--- config.mk ---
export PLATFORM = ihp-sg13g2
export DESIGN_NAME = tia_audf_detect
export DESIGN_NICKNAME = d
export VERILOG_FILES = /design/src/rtl/tia_audio_pkg.sv /design/src/rtl/tia_edge_det.sv /design/src/rtl/tia_audf_detect.sv
export SDC_FILE = /design/constraint.sdc
export NUM_CORES = 1
export LEC_CHECK = 0
export ABC_AREA = 0
export BUFFER_PORTS_ARGS = -buffer_cell sg13g2_buf_2
export CAP_MARGIN = 10
export CORE_UTILIZATION = 35
export DETAILED_ROUTE_END_ITERATION = 6
export PLACE_DENSITY = 0.57
export SYNTH_ARGS = -nofsm -noshare
export SYNTH_HDL_FRONTEND = slang
export SYNTH_HIERARCHICAL = 1
export SYNTH_SLANG_ARGS = --single-unit
--- constraint.sdc ---
create_clock -name clk -period 2.7 [get_ports clk]
set_input_delay 0.27 -clock clk [delete_from_list [all_inputs] [get_ports clk]]
set_output_delay 0.27 -clock clk [all_outputs]
set_load 0.02 [all_outputs]
--- src/rtl/tia_audio_pkg.sv ---
// Shared TIA audio types: AUDF value type, detector states, range limits.
// Imported by the divide-value detector and its edge-detect helper.
package tia_audio_pkg;

    localparam int TIA_AUDF_W   = 5;
    localparam int TIA_AUDF_MAX = 31;

    typedef logic [TIA_AUDF_W-1:0] audf_t;

    typedef enum logic [1:0] {
        SYNC,
        MEASURE,
        LOCKED,
        TIMEOUT
    } detect_state_e;

endpackage

--- src/rtl/tia_edge_det.sv ---
// Toggle detector for a clk-synchronous signal, with a priming cycle.
// Ports: clk, rst (sync, active-high), sig in, toggled out (combinational).
module tia_edge_det
    import tia_audio_pkg::*;
(
    input  logic clk,
    input  logic rst,
    input  logic sig,
    output logic toggled
);

    logic prev;
    logic primed;

    always_ff @(posedge clk) begin
        if (rst) begin
            prev   <= 1'b0;
            primed <= 1'b0;
        end else begin
            prev   <= sig;
            primed <= 1'b1;
        end
    end

    // prev is meaningless until it has sampled sig once after reset
    assign toggled = primed && (sig != prev);

endmodule

--- src/rtl/tia_audf_detect.sv ---
// Recovers AUDF from the divided audio clock by timing its half-period.
// Ports: clk, rst (sync, active-high), d_clk in; audf_est, est_valid,
// locked, changed (1-cycle pulse), timeout out (all registered).
module tia_audf_detect
    import tia_audio_pkg::*;
#(
    parameter int AUDF_W     = 5,
    parameter int MAX_HALF   = 32,
    parameter int LOCK_COUNT = 2
) (
    input  logic              clk,
    input  logic              rst,
    input  logic              d_clk,
    output logic [AUDF_W-1:0] audf_est,
    output logic              est_valid,
    output logic              locked,
    output logic              changed,
    output logic              timeout
);

    localparam int CW = AUDF_W + 1;
    localparam logic [CW-1:0] HALF_MAX = CW'(MAX_HALF);
    localparam logic [CW-1:0] SAT      = CW'(MAX_HALF + 1);
    localparam logic [2:0]    LC       = 3'(LOCK_COUNT);

    detect_state_e state;

    logic          toggled;
    logic [CW-1:0] cnt;
    logic [CW-1:0] last_h;
    logic [CW-1:0] h_m1;
    logic [2:0]    match;
    logic [2:0]    match_inc;
    logic          h_eq;
    logic          to_hit;

    tia_edge_det u_edge (
        .clk     (clk),
        .rst     (rst),
        .sig     (d_clk),
        .toggled (toggled)
    );

    assign h_m1      = cnt - CW'(1);
    assign h_eq      = (cnt == last_h);
    assign match_inc = match + 3'd1;
    // An edge on the cycle cnt would saturate is a valid H=MAX_HALF
    assign to_hit    = !toggled && (cnt == HALF_MAX);

    always_ff @(posedge clk) begin
        if (rst) begin
            cnt <= '0;
        end else if (toggled) begin
            cnt <= CW'(1);
        end else if (cnt != SAT) begin
            cnt <= cnt + CW'(1);
        end
    end

    always_ff @(posedge clk) begin
        if (rst) begin
            state     <= SYNC;
            audf_est  <= '0;
            est_valid <= 1'b0;
            locked    <= 1'b0;
            changed   <= 1'b0;
            timeout   <= 1'b0;
            last_h    <= '0;
            match     <= '0;
        end else begin
            changed <= 1'b0;
            unique case (state)
                SYNC: begin
                    // first interval is partial, so it is not measured
                    if (toggled) begin
                        state <= MEASURE;
                    end else if (to_hit) begin
                        state   <= TIMEOUT;
                        timeout <= 1'b1;
                    end
                end
                MEASURE: begin
                    if (toggled) begin
                        audf_est  <= h_m1[AUDF_W-1:0];
                        est_valid <= 1'b1;
                        last_h    <= cnt;
                        if (h_eq) begin
                            match <= match_inc;
                            if (match_inc == LC) begin
                                state  <= LOCKED;
                                locked <= 1'b1;
                            end
                        end else begin
                            match <= 3'd1;
                        end
                    end else if (to_hit) begin
                        state     <= TIMEOUT;
                        timeout   <= 1'b1;
                        est_valid <= 1'b0;
                    end
                end
                LOCKED: begin
                    if (toggled && !h_eq) begin
                        changed  <= 1'b1;
                        audf_est <= h_m1[AUDF_W-1:0];
                        last_h   <= cnt;
                        match    <= 3'd1;
                        locked   <= 1'b0;
                        state    <= MEASURE;
                    end else if (to_hit) begin
                        state     <= TIMEOUT;
                        timeout   <= 1'b1;
                        est_valid <= 1'b0;
                        locked    <= 1'b0;
                    end
                end
                TIMEOUT: begin
                    // audf_est keeps its last value for readback
                    if (toggled) begin
                        state   <= MEASURE;
                        match   <= '0;
                        timeout <= 1'b0;
                    end
                end
                default: begin
                    state <= SYNC;
                end
            endcase
        end
    end

endmodule

==> impl_metrics.ini, run 1 <==
[outcome]
status = finished, final reports clean

[clocking]
post_cts_resize_count = 0
clk_path_buf_depth = 2
postCtsSetupBuffers = 0
clock-root-buffer = sg13g2_buf_4
tritoncts = built
hold_buffers = 0
clk_latency_ns = 0.20
tritoncts.num_buffers = 5
clkSinkCount = 28
htree_num_levels = 2
cts.clk_slew.worst_paths_ns = 0.05

[layout]
antenna-diode-count = 0
mostFrequentLayoutCells = sg13g2_dfrbpq_1 (28), sg13g2_tiehi (28), sg13g2_o21ai_1 (17)
design.final.nets = 238
post-route-util_pct = 39.6
layout-area-overhead-vs-synth_pct = 10.0
layout-drive-gt1-share_pct = 8.58

[die]
taps = 0
die_y_microns = 128
chipWidth_microns = 128
fp.dieArea_sq_um = 16300
num_rows = 24
floorplan.initialDensity_pct = 36.0
top_level_ports = 12
core_area_sq_um = 8360

[synth]
synth_cells = 191
yosysSeqAreaShare_pct = 45.6
synth-compound-area-share_pct = 14.9
synth_comb_area_leader = simple AND/OR/NAND/NOR gates
synth_simple_gate_area_share_pct = 23.8
yosysWarnings = 4
synth_mux_area_share_pct = 1.81
yosys.area_share.xor_xnor_pct = 6.75
synthesis.area_sq_um = 3010
syn-mean-instance-area_sq_um = 15.8
synth.lib_cells_used.distinct = 28
ys_seq_elements = 28

[power]
vdd_ir_drop_max_mv = 1.83
total_leakage_power_nw = 325
pwr_dens_nw_per_um2 = 243

[flow_run]
max_cap_violations = 0

[timing]
final_setup_violation_count = 0
achievable-frequency_ghz = 0.673
timing.clock.skew_ns = 0.00370
drv_fanout = 0
finalSetupTns_ns = 0
rsz_0062_raised_after_global_routing = no
timing.slew.headroom_pct = 87.0
number_of_max_slew_violations_in_the_final_report = 0
hold-worst-slack_ns = 0.236
fin_crit_ns = 1.49
timing.final.crit_share_pct = 55.0
hold_viol = 0
worst-slew-pin-transition_ns = 0.326

[detailed_routing]
postRouteAntennaNets = 0
drt-total-wl_microns = 4940
drc_errors = 0
dr.first_iter.drc_count = 94
vias = 1372
routed_wire_length_per_instance_microns = 21.2
route.metal4.wl_microns = 70
metal3_length_microns = 2210
route.detailed.vias_per_inst = 5.89
metal2Wirelength_microns = 2650
drtPass1Iterations = 4

[place]
io_buffer_count = 11
detailed_place_hpwl_microns = 3780
gp_routability_congestion = 0.453

[critical_path]
critPathLaunchType = register
arrival_ns = 1.56
endpoint_kind = register
cp_max_fo = 7
cp_data_required_time_ns = 2.77
criticalPathCategory = reg2reg

[global_route]
grt_use_total_pct = 4.52
grt_max_degree = 9
antenna_found_initial = 0
vias_in_the_first_global_route = 1420
global_route.overflow_total = 0
grt_first_pass_wirelength_microns = 8220

[min_path]
holdCritPathClass = in2reg
==> logic make-up (layout without fill, tap and decap cells) <==
kind of cell	Yosys count	in the layout
compound gates	44	44
buf+inv	22	38
mux	3	3
xor+xnor	14	14
flops	28	28
simple gates	78	78
other cells	2	28
==> cell type report <==
class | count | area, sq um
sequential | 28 | 1370
clock buffer | 5 | 72.6
fill | 533 | 5050
inverter | 9 | 49.0
multi-input combinational | 139 | 1420
timing repair buffer | 24 | 194
tie | 28 | 203
==> state kept, by name, indices dropped and copies added, names as in the netlist <==
signal,flops
state,2
u_edge/primed,1
cnt,6
match,3
u_edge/prev,1
est_valid,1
changed,1
audf_est,5
last_h,6
timeout,1
locked,1
==> metrics by stage <==
step	cell area [sq um]	setup WS [ns]	instances	total power, mW
after floorplan	3200	1.45	217	0.647
after global placement	3240	1.09	228	0.658
after detailed placement	3240	1.08	228	0.656
after CTS	3310	1.23	233	0.812
after global routing	3310	1.09	233	0.833
final	3310	1.21	233	0.804
==> Yosys cell counts <==
| master | n | area (sq um) |
|---|---|---|
| sg13g2_buf_2 | 3 | 27.2 |
| sg13g2_mux2_1 | 3 | 54.4 |
| sg13g2_nand3_1 | 5 | 45.4 |
| sg13g2_dfrbpq_1 | 28 | 1370 |
| sg13g2_nor3_1 | 11 | 99.8 |
| sg13g2_nand4_1 | 2 | 21.8 |
| sg13g2_xnor2_1 | 5 | 72.6 |
| sg13g2_nor2_1 | 10 | 72.6 |
| sg13g2_a21o_1 | 6 | 76.2 |
| sg13g2_inv_1 | 9 | 49.0 |
| sg13g2_tiehi | 2 | 14.5 |
| sg13g2_a21oi_1 | 10 | 90.7 |
| sg13g2_buf_1 | 8 | 58.1 |
| sg13g2_nor2b_2 | 1 | 12.7 |
| sg13g2_a21o_2 | 2 | 29.0 |
| sg13g2_nor2b_1 | 10 | 90.7 |
| sg13g2_nand3b_1 | 4 | 50.8 |
| sg13g2_nor4_1 | 6 | 65.3 |
| sg13g2_o21ai_1 | 17 | 154 |
| sg13g2_xor2_1 | 9 | 131 |
| sg13g2_nor4_2 | 1 | 21.8 |
| sg13g2_nand2_1 | 11 | 79.8 |
| sg13g2_a22oi_1 | 9 | 97.6 |
| sg13g2_buf_8 | 1 | 23.6 |
| sg13g2_or2_1 | 2 | 18.1 |
| sg13g2_nand2b_1 | 10 | 90.7 |
| sg13g2_and2_1 | 5 | 45.4 |
| sg13g2_buf_16 | 1 | 45.4 |
==> per-layer routing <==
metal	share of wire [%]	vias to the layer above	GRT usage (%)
Metal1	-	731	-
Metal2	54	625	11.5
Metal3	45	16	7.09
Metal4	1.4	0	0
Metal5	0	-	0
==> path summary, 6_finish.rpt <==
check                                   end  cells after the start  slack [ns]   startpoint
worst max register to register  audf_est[4]                      9        1.21  u_edge/prev
worst min-delay path            u_edge/prev                      2        0.24        d_clk
worst min register to register       locked                      2        0.31       locked
worst max-delay path            audf_est[4]                      9        1.21  u_edge/prev
==> report_power, final <==
group | internal [mW] | switching (mW)
clock network | 0.0686 | 0.0851
registers | 0.570 | 0.00598
logic | 0.0268 | 0.0467
total | 0.665 | 0.138
==> worst max-delay path: stages (launching register included) <==
cell             delay [ns]
sg13g2_dfrbpq_1        0.18
sg13g2_xor2_1          0.09
sg13g2_and2_1          0.14
sg13g2_buf_1           0.16
sg13g2_buf_1           0.18
sg13g2_o21ai_1         0.10
sg13g2_nand2b_1        0.10
sg13g2_a21o_2          0.17
sg13g2_mux2_1          0.14
sg13g2_nor2b_1         0.09
(Power assumes the default switching activity.)
==> run 2, diff against run 1 <==
clock period = 1.4 ns   (was 2.7 ns; I/O delays follow)
==> impl_metrics.ini, run 2 (synthesis results as in run 1) <==
[die]
die_y_microns = 128
fp.dieArea_sq_um = 16300
core_area_sq_um = 8360
chipWidth_microns = 128
num_rows = 24
floorplan.initialDensity_pct = 36.0
top_level_ports = 12
taps = 0

[layout]
layout-drive-gt1-share_pct = 10.8
multi_input_area_sq_um = 1430
layout-area-overhead-vs-synth_pct = 12.2
n_fill_cell = 554
layout.cell_area.non_filler_sq_um = 3380
area_taken_by_flip_flops_and_latches_sq_um = 1370
antenna-diode-count = 0
mostFrequentLayoutCells = sg13g2_dfrbpq_1 (28), sg13g2_tiehi (28), sg13g2_o21ai_1 (17)
design.final.nets = 245
biggestRegsByFlops = cnt (6), last_h (6), audf_est (5)
post-route-util_pct = 40.4
final_non_filler_cell_total = 240

[flow_run]
max_cap_violations = 0

[timing]
number_of_max_slew_violations_in_the_final_report = 0
worst-slew-pin-transition_ns = 0.317
timing.final.crit_share_pct = 90.4
finalSetupTns_ns = 0
fin_crit_ns = 1.27
achievable-frequency_ghz = 0.790
timing.clock.skew_ns = 0.00659
hold_viol = 0
timing.slew.headroom_pct = 87.3
rsz_0062_raised_after_global_routing = no
final_setup_violation_count = 0
drv_fanout = 0

[global_route]
grt_first_pass_wirelength_microns = 8580
antenna_found_initial = 0
grt_use_total_pct = 4.82
grt_max_degree = 9
global_route.overflow_total = 0
vias_in_the_first_global_route = 1422

[detailed_routing]
drtPass1Iterations = 4
dr.first_iter.drc_count = 60
postRouteAntennaNets = 0
vias = 1405
route.metal4.wl_microns = 113
routed_wire_length_per_instance_microns = 22.0
metal3_length_microns = 2320
drc_errors = 0
drt-total-wl_microns = 5280
route.detailed.vias_per_inst = 5.85
metal2Wirelength_microns = 2840

[critical_path]
cp_data_required_time_ns = 1.49
endpoint_kind = register
arrival_ns = 1.35
cp_max_fo = 6
criticalPathCategory = reg2reg
critPathLaunchType = register

[power]
cellInternalPower_mw = 1.29
pwr_dens_nw_per_um2 = 463
total_leakage_power_nw = 318
vdd_ir_drop_max_mv = 5.11
switching_part_of_the_total_pct = 17.5
seqPwrFrac_pct = 71.0
power_mw = 1.56
net-switching-power_mw = 0.274
share_comb_of_total_power_pct = 10.0
clockPowerShare_pct = 19.0

[min_path]
holdCritPathClass = in2reg

[place]
io_buffer_count = 11
gp_routability_congestion = 0.463
post-place-cells = 234
area_after_detailed_placement_sq_um = 3290
detailed_place_hpwl_microns = 4000

[outcome]
status = finished, final reports clean

[clocking]
cts.clk_slew.worst_paths_ns = 0.05
tritoncts = built
htree_num_levels = 2
clk_path_buf_depth = 2
clkSinkCount = 28
tritoncts.num_buffers = 5
clock-root-buffer = sg13g2_buf_4
clk_latency_ns = 0.20
## run 2: final timing paths
check / start / depth (start not counted) / slack [ns] / endpoint
worst max-delay path: cnt[3] / 7 / 0.13 / match[2]
worst min-delay path: d_clk / 2 / 0.10 / u_edge/prev
worst max register to register: cnt[3] / 7 / 0.13 / match[2]
worst min register to register: locked / 2 / 0.32 / locked
## run 2: cell type report
type                            count  area share [%]
Clock buffer                        5            2.15
Tie cell                           28            6.02
Sequential cell                    28            40.6
Timing Repair Buffer               31            7.47
Multi-Input combinational cell    139            42.3
Inverter                            9            1.45
## run 2: what timing repair did
| action | CTS | global route |
|---|---|---|
| setup buffers | 0 | 1 |
| hold buffers | 0 | 0 |
| gates resized for setup | 0 | 2 |
| setup endpoints to repair | 0 | 3 |
## run 2: routing by layer
| metal | vias up | share of wire [%] | GRT usage [%] |
|---|---|---|---|
| Metal3 | 26 | 44 | 7.60 |
| Metal2 | 632 | 54 | 12.2 |
| Metal4 | 0 | 2.1 | 0 |
| Metal5 | - | 0 | 0 |
| Metal1 | 747 | - | - |
## run 2: stage by stage
step | setup slack [ns] | hold slack [ns]
finish | 0.135 | 0.101
global route | 0.0192 | 0.0824
CTS | 0.0966 | 0.0908
detailed placement | 0.105 | 0.308
global placement | 0.101 | 0.301
floorplan | 0.246 | 0.191
## run 2: critical path, cell delays in order (launching register included)
cell             delay, ns
sg13g2_dfrbpq_1       0.24
sg13g2_xor2_1         0.14
sg13g2_nor4_2         0.20
sg13g2_buf_2          0.15
sg13g2_buf_1          0.09
sg13g2_nand2_1        0.09
sg13g2_nor4_1         0.16
sg13g2_a21o_1         0.10
## run 2: power by group through the flow
stage                     registers, mW  clock network (mW)  logic (mW)
after global placement             1.13                   0       0.151
final                              1.11               0.297       0.156
after CTS                          1.11               0.318       0.151
after global routing               1.11               0.344       0.172
after detailed placement           1.13                   0       0.150
after floorplan                    1.12                   0       0.123
==> run 3, diff against run 2 <==
SYNTH_HIERARCHICAL = not set   (was 1)
==> impl_metrics.ini, run 3 <==
[die]
die_y_microns = 129
core_area_sq_um = 8490
floorplan.initialDensity_pct = 36.4
top_level_ports = 12
chipWidth_microns = 129
taps = 0
fp.dieArea_sq_um = 16600
num_rows = 24

[synth]
synthMostInstantiatedCell = sg13g2_dfrbpq_1
yosysTopAreaCell = sg13g2_dfrbpq_1
ys_top_cells_by_count = sg13g2_dfrbpq_1 (28), sg13g2_o21ai_1 (23), sg13g2_nor2_1 (19)
yosysTopAreaCellShare_pct = 44.4
syn-mean-instance-area_sq_um = 15.5
yosys.area_share.xor_xnor_pct = 7.04
synth_simple_gate_area_share_pct = 20.4
yosysSeqAreaShare_pct = 44.4
yosysWarnings = 1
synth.top_cells.by_area = sg13g2_dfrbpq_1 (44%), sg13g2_o21ai_1 (6.7%), sg13g2_xor2_1 (4.7%), sg13g2_nor2_1 (4.5%), sg13g2_a21oi_1 (4.4%)
synth_cells = 200
synth.lib_cells_used.distinct = 32
synthFlopType = sg13g2_dfrbpq_1
ys_seq_elements = 28
synth_mux_area_share_pct = 0
synth_comb_area_leader = simple AND/OR/NAND/NOR gates
synth-compound-area-share_pct = 19.3
synthesis.area_sq_um = 3090

[critical_path]
depth_of_the_worst_register_to_register_path = 5
arrival_ns = 1.33
endpoint_kind = register
r2r_slack_ns = 0.13
cp_data_required_time_ns = 1.46
criticalPathCategory = reg2reg
worstReg2RegStart = u_edge.prev
cp_max_fo = 6
worst_r2r_endpoint = locked
critPathLaunchType = register

[clocking]
clock-root-buffer = sg13g2_buf_4
tritoncts = built
htree_num_levels = 2
tritoncts.num_buffers = 5
clk_latency_ns = 0.20
clk_path_buf_depth = 2
clkSinkCount = 28
hold_buffers = 0
cts.clk_slew.worst_paths_ns = 0.05

[outcome]
status = finished, final reports clean

[min_path]
hold_start = d_clk
hold-path-endpoint = u_edge.prev
worst_hold_path.num_cells = 2
holdCritPathClass = in2reg

[power]
pwr_dens_nw_per_um2 = 466
cellInternalPower_mw = 1.30
vdd_ir_drop_max_mv = 3.56
total_leakage_power_nw = 323
seqPwrFrac_pct = 70.7
net-switching-power_mw = 0.298
switching_part_of_the_total_pct = 18.7
clockPowerShare_pct = 19.1
share_comb_of_total_power_pct = 10.2

[timing]
fin_crit_ns = 1.27
timing.slew.headroom_pct = 89.1
timing.final.crit_share_pct = 90.5
hold-worst-slack_ns = 0.0983
drv_fanout = 0
finalSetupTns_ns = 0
timing.clock.skew_ns = 0.00551
hold_viol = 0
worst-slew-pin-transition_ns = 0.274
final_setup_violation_count = 0
achievable-frequency_ghz = 0.789
number_of_max_slew_violations_in_the_final_report = 0
rsz_0062_raised_after_global_routing = no

[detailed_routing]
vias = 1443
drt-total-wl_microns = 5440
route.detailed.vias_per_inst = 5.77
drc_errors = 0
routed_wire_length_per_instance_microns = 21.8
postRouteAntennaNets = 0
dr.first_iter.drc_count = 76
drtPass1Iterations = 4

[layout]
layout-drive-gt1-share_pct = 10.0
biggestRegsByFlops = cnt (6), last_h (6), audf_est (5)
layout-area-overhead-vs-synth_pct = 10.9
mostFrequentLayoutCells = sg13g2_dfrbpq_1 (28), sg13g2_tiehi (28), sg13g2_o21ai_1 (23)
design.final.nets = 255
final_non_filler_cell_total = 250
antenna-diode-count = 0

[place]
detailed_place_hpwl_microns = 4240
gp_routability_congestion = 0.462
io_buffer_count = 11
post-place-cells = 243

[global_route]
grt_max_degree = 9
vias_in_the_first_global_route = 1456
grt_first_pass_wirelength_microns = 8870
grt_use_total_pct = 4.89
global_route.overflow_total = 0
antenna_found_initial = 0

[flow_run]
max_cap_violations = 0
==> run 3: changes by cell type after synthesis, sizes merged, moves of 6 or more <==
cell / change
nor2b: -8
nand2: +6
nor2: +9
o21ai: +6
nor3: -6
a21oi: +6
nand4: +7
nand2b: -9
==> run 3: timing repair <==
action	4_1_cts	5_1_grt
resized for setup	0	2
endpoints found under the setup margin	0	5
setup buffers	0	2
==> run 3: how the worst max path moves through the flow <==
stage,start,to,depth (start not counted)
floorplan,cnt[4],locked,7
global placement,d_clk,audf_est[4],7
detailed placement,d_clk,audf_est[4],7
CTS,u_edge.prev,audf_est[4],6
global route,u_edge.prev,locked,5
finish,u_edge.prev,locked,5
==> run 3: stage by stage <==
stage          area [sq um]  util, %  power (mW)  worst slack [ns]
3_3_place_gp           3330     39.2        1.30             0.118
3_5_place_dp           3330     39.2        1.30            0.0747
5_1_grt                3430     40.4        1.66           0.00602
2_1_floorplan          3290        -        1.28             0.335
6_report               3430     40.4        1.60             0.132
4_1_cts                3400     40.0        1.60            0.0796
==> run 3: kinds of logic after synthesis <==
| logic type | Yosys count |
|---|---|
| buf+inv | 27 |
| other cells | 1 |
| flops | 28 |
| compound gates | 58 |
| xor+xnor | 15 |
| simple gates | 71 |
==> run 3: final cells by class <==
class / instances / area [sq um]
fill: 564 / 5060
multi-input combinational: 144 / 1450
sequential: 28 / 1370
timing repair buffer: 32 / 261
tie: 28 / 203
clock buffer: 5 / 72.6
inverter: 13 / 70.8
==> run 3: metal layers <==
| metal | part of all wire, % | global-route usage (%) | wire, microns | vias to the layer above |
|---|---|---|---|---|
| Metal4 | 1.7 | 0 | 93 | 0 |
| Metal3 | 46 | 8.03 | 2480 | 15 |
| Metal1 | - | - | - | 791 |
| Metal2 | 53 | 12.0 | 2870 | 637 |
| Metal5 | 0 | 0 | 0 | - |
==> run 3: power groups by stage <==
stage               clock network, mW  logic, mW  registers (mW)
floorplan                           0      0.140            1.14
global placement                    0      0.155            1.15
detailed placement                  0      0.156            1.15
CTS                             0.318      0.157            1.13
global route                    0.347      0.183            1.13
finish                          0.305      0.163            1.13
==> run 3: critical path, cell delays in order, from the launching register on <==
cell and delay (ns):
sg13g2_dfrbpq_1 0.19, sg13g2_xor2_1 0.22, sg13g2_nand4_1 0.23, sg13g2_nor3_1 0.26, sg13g2_nand2_2 0.10, sg13g2_a221oi_1 0.13
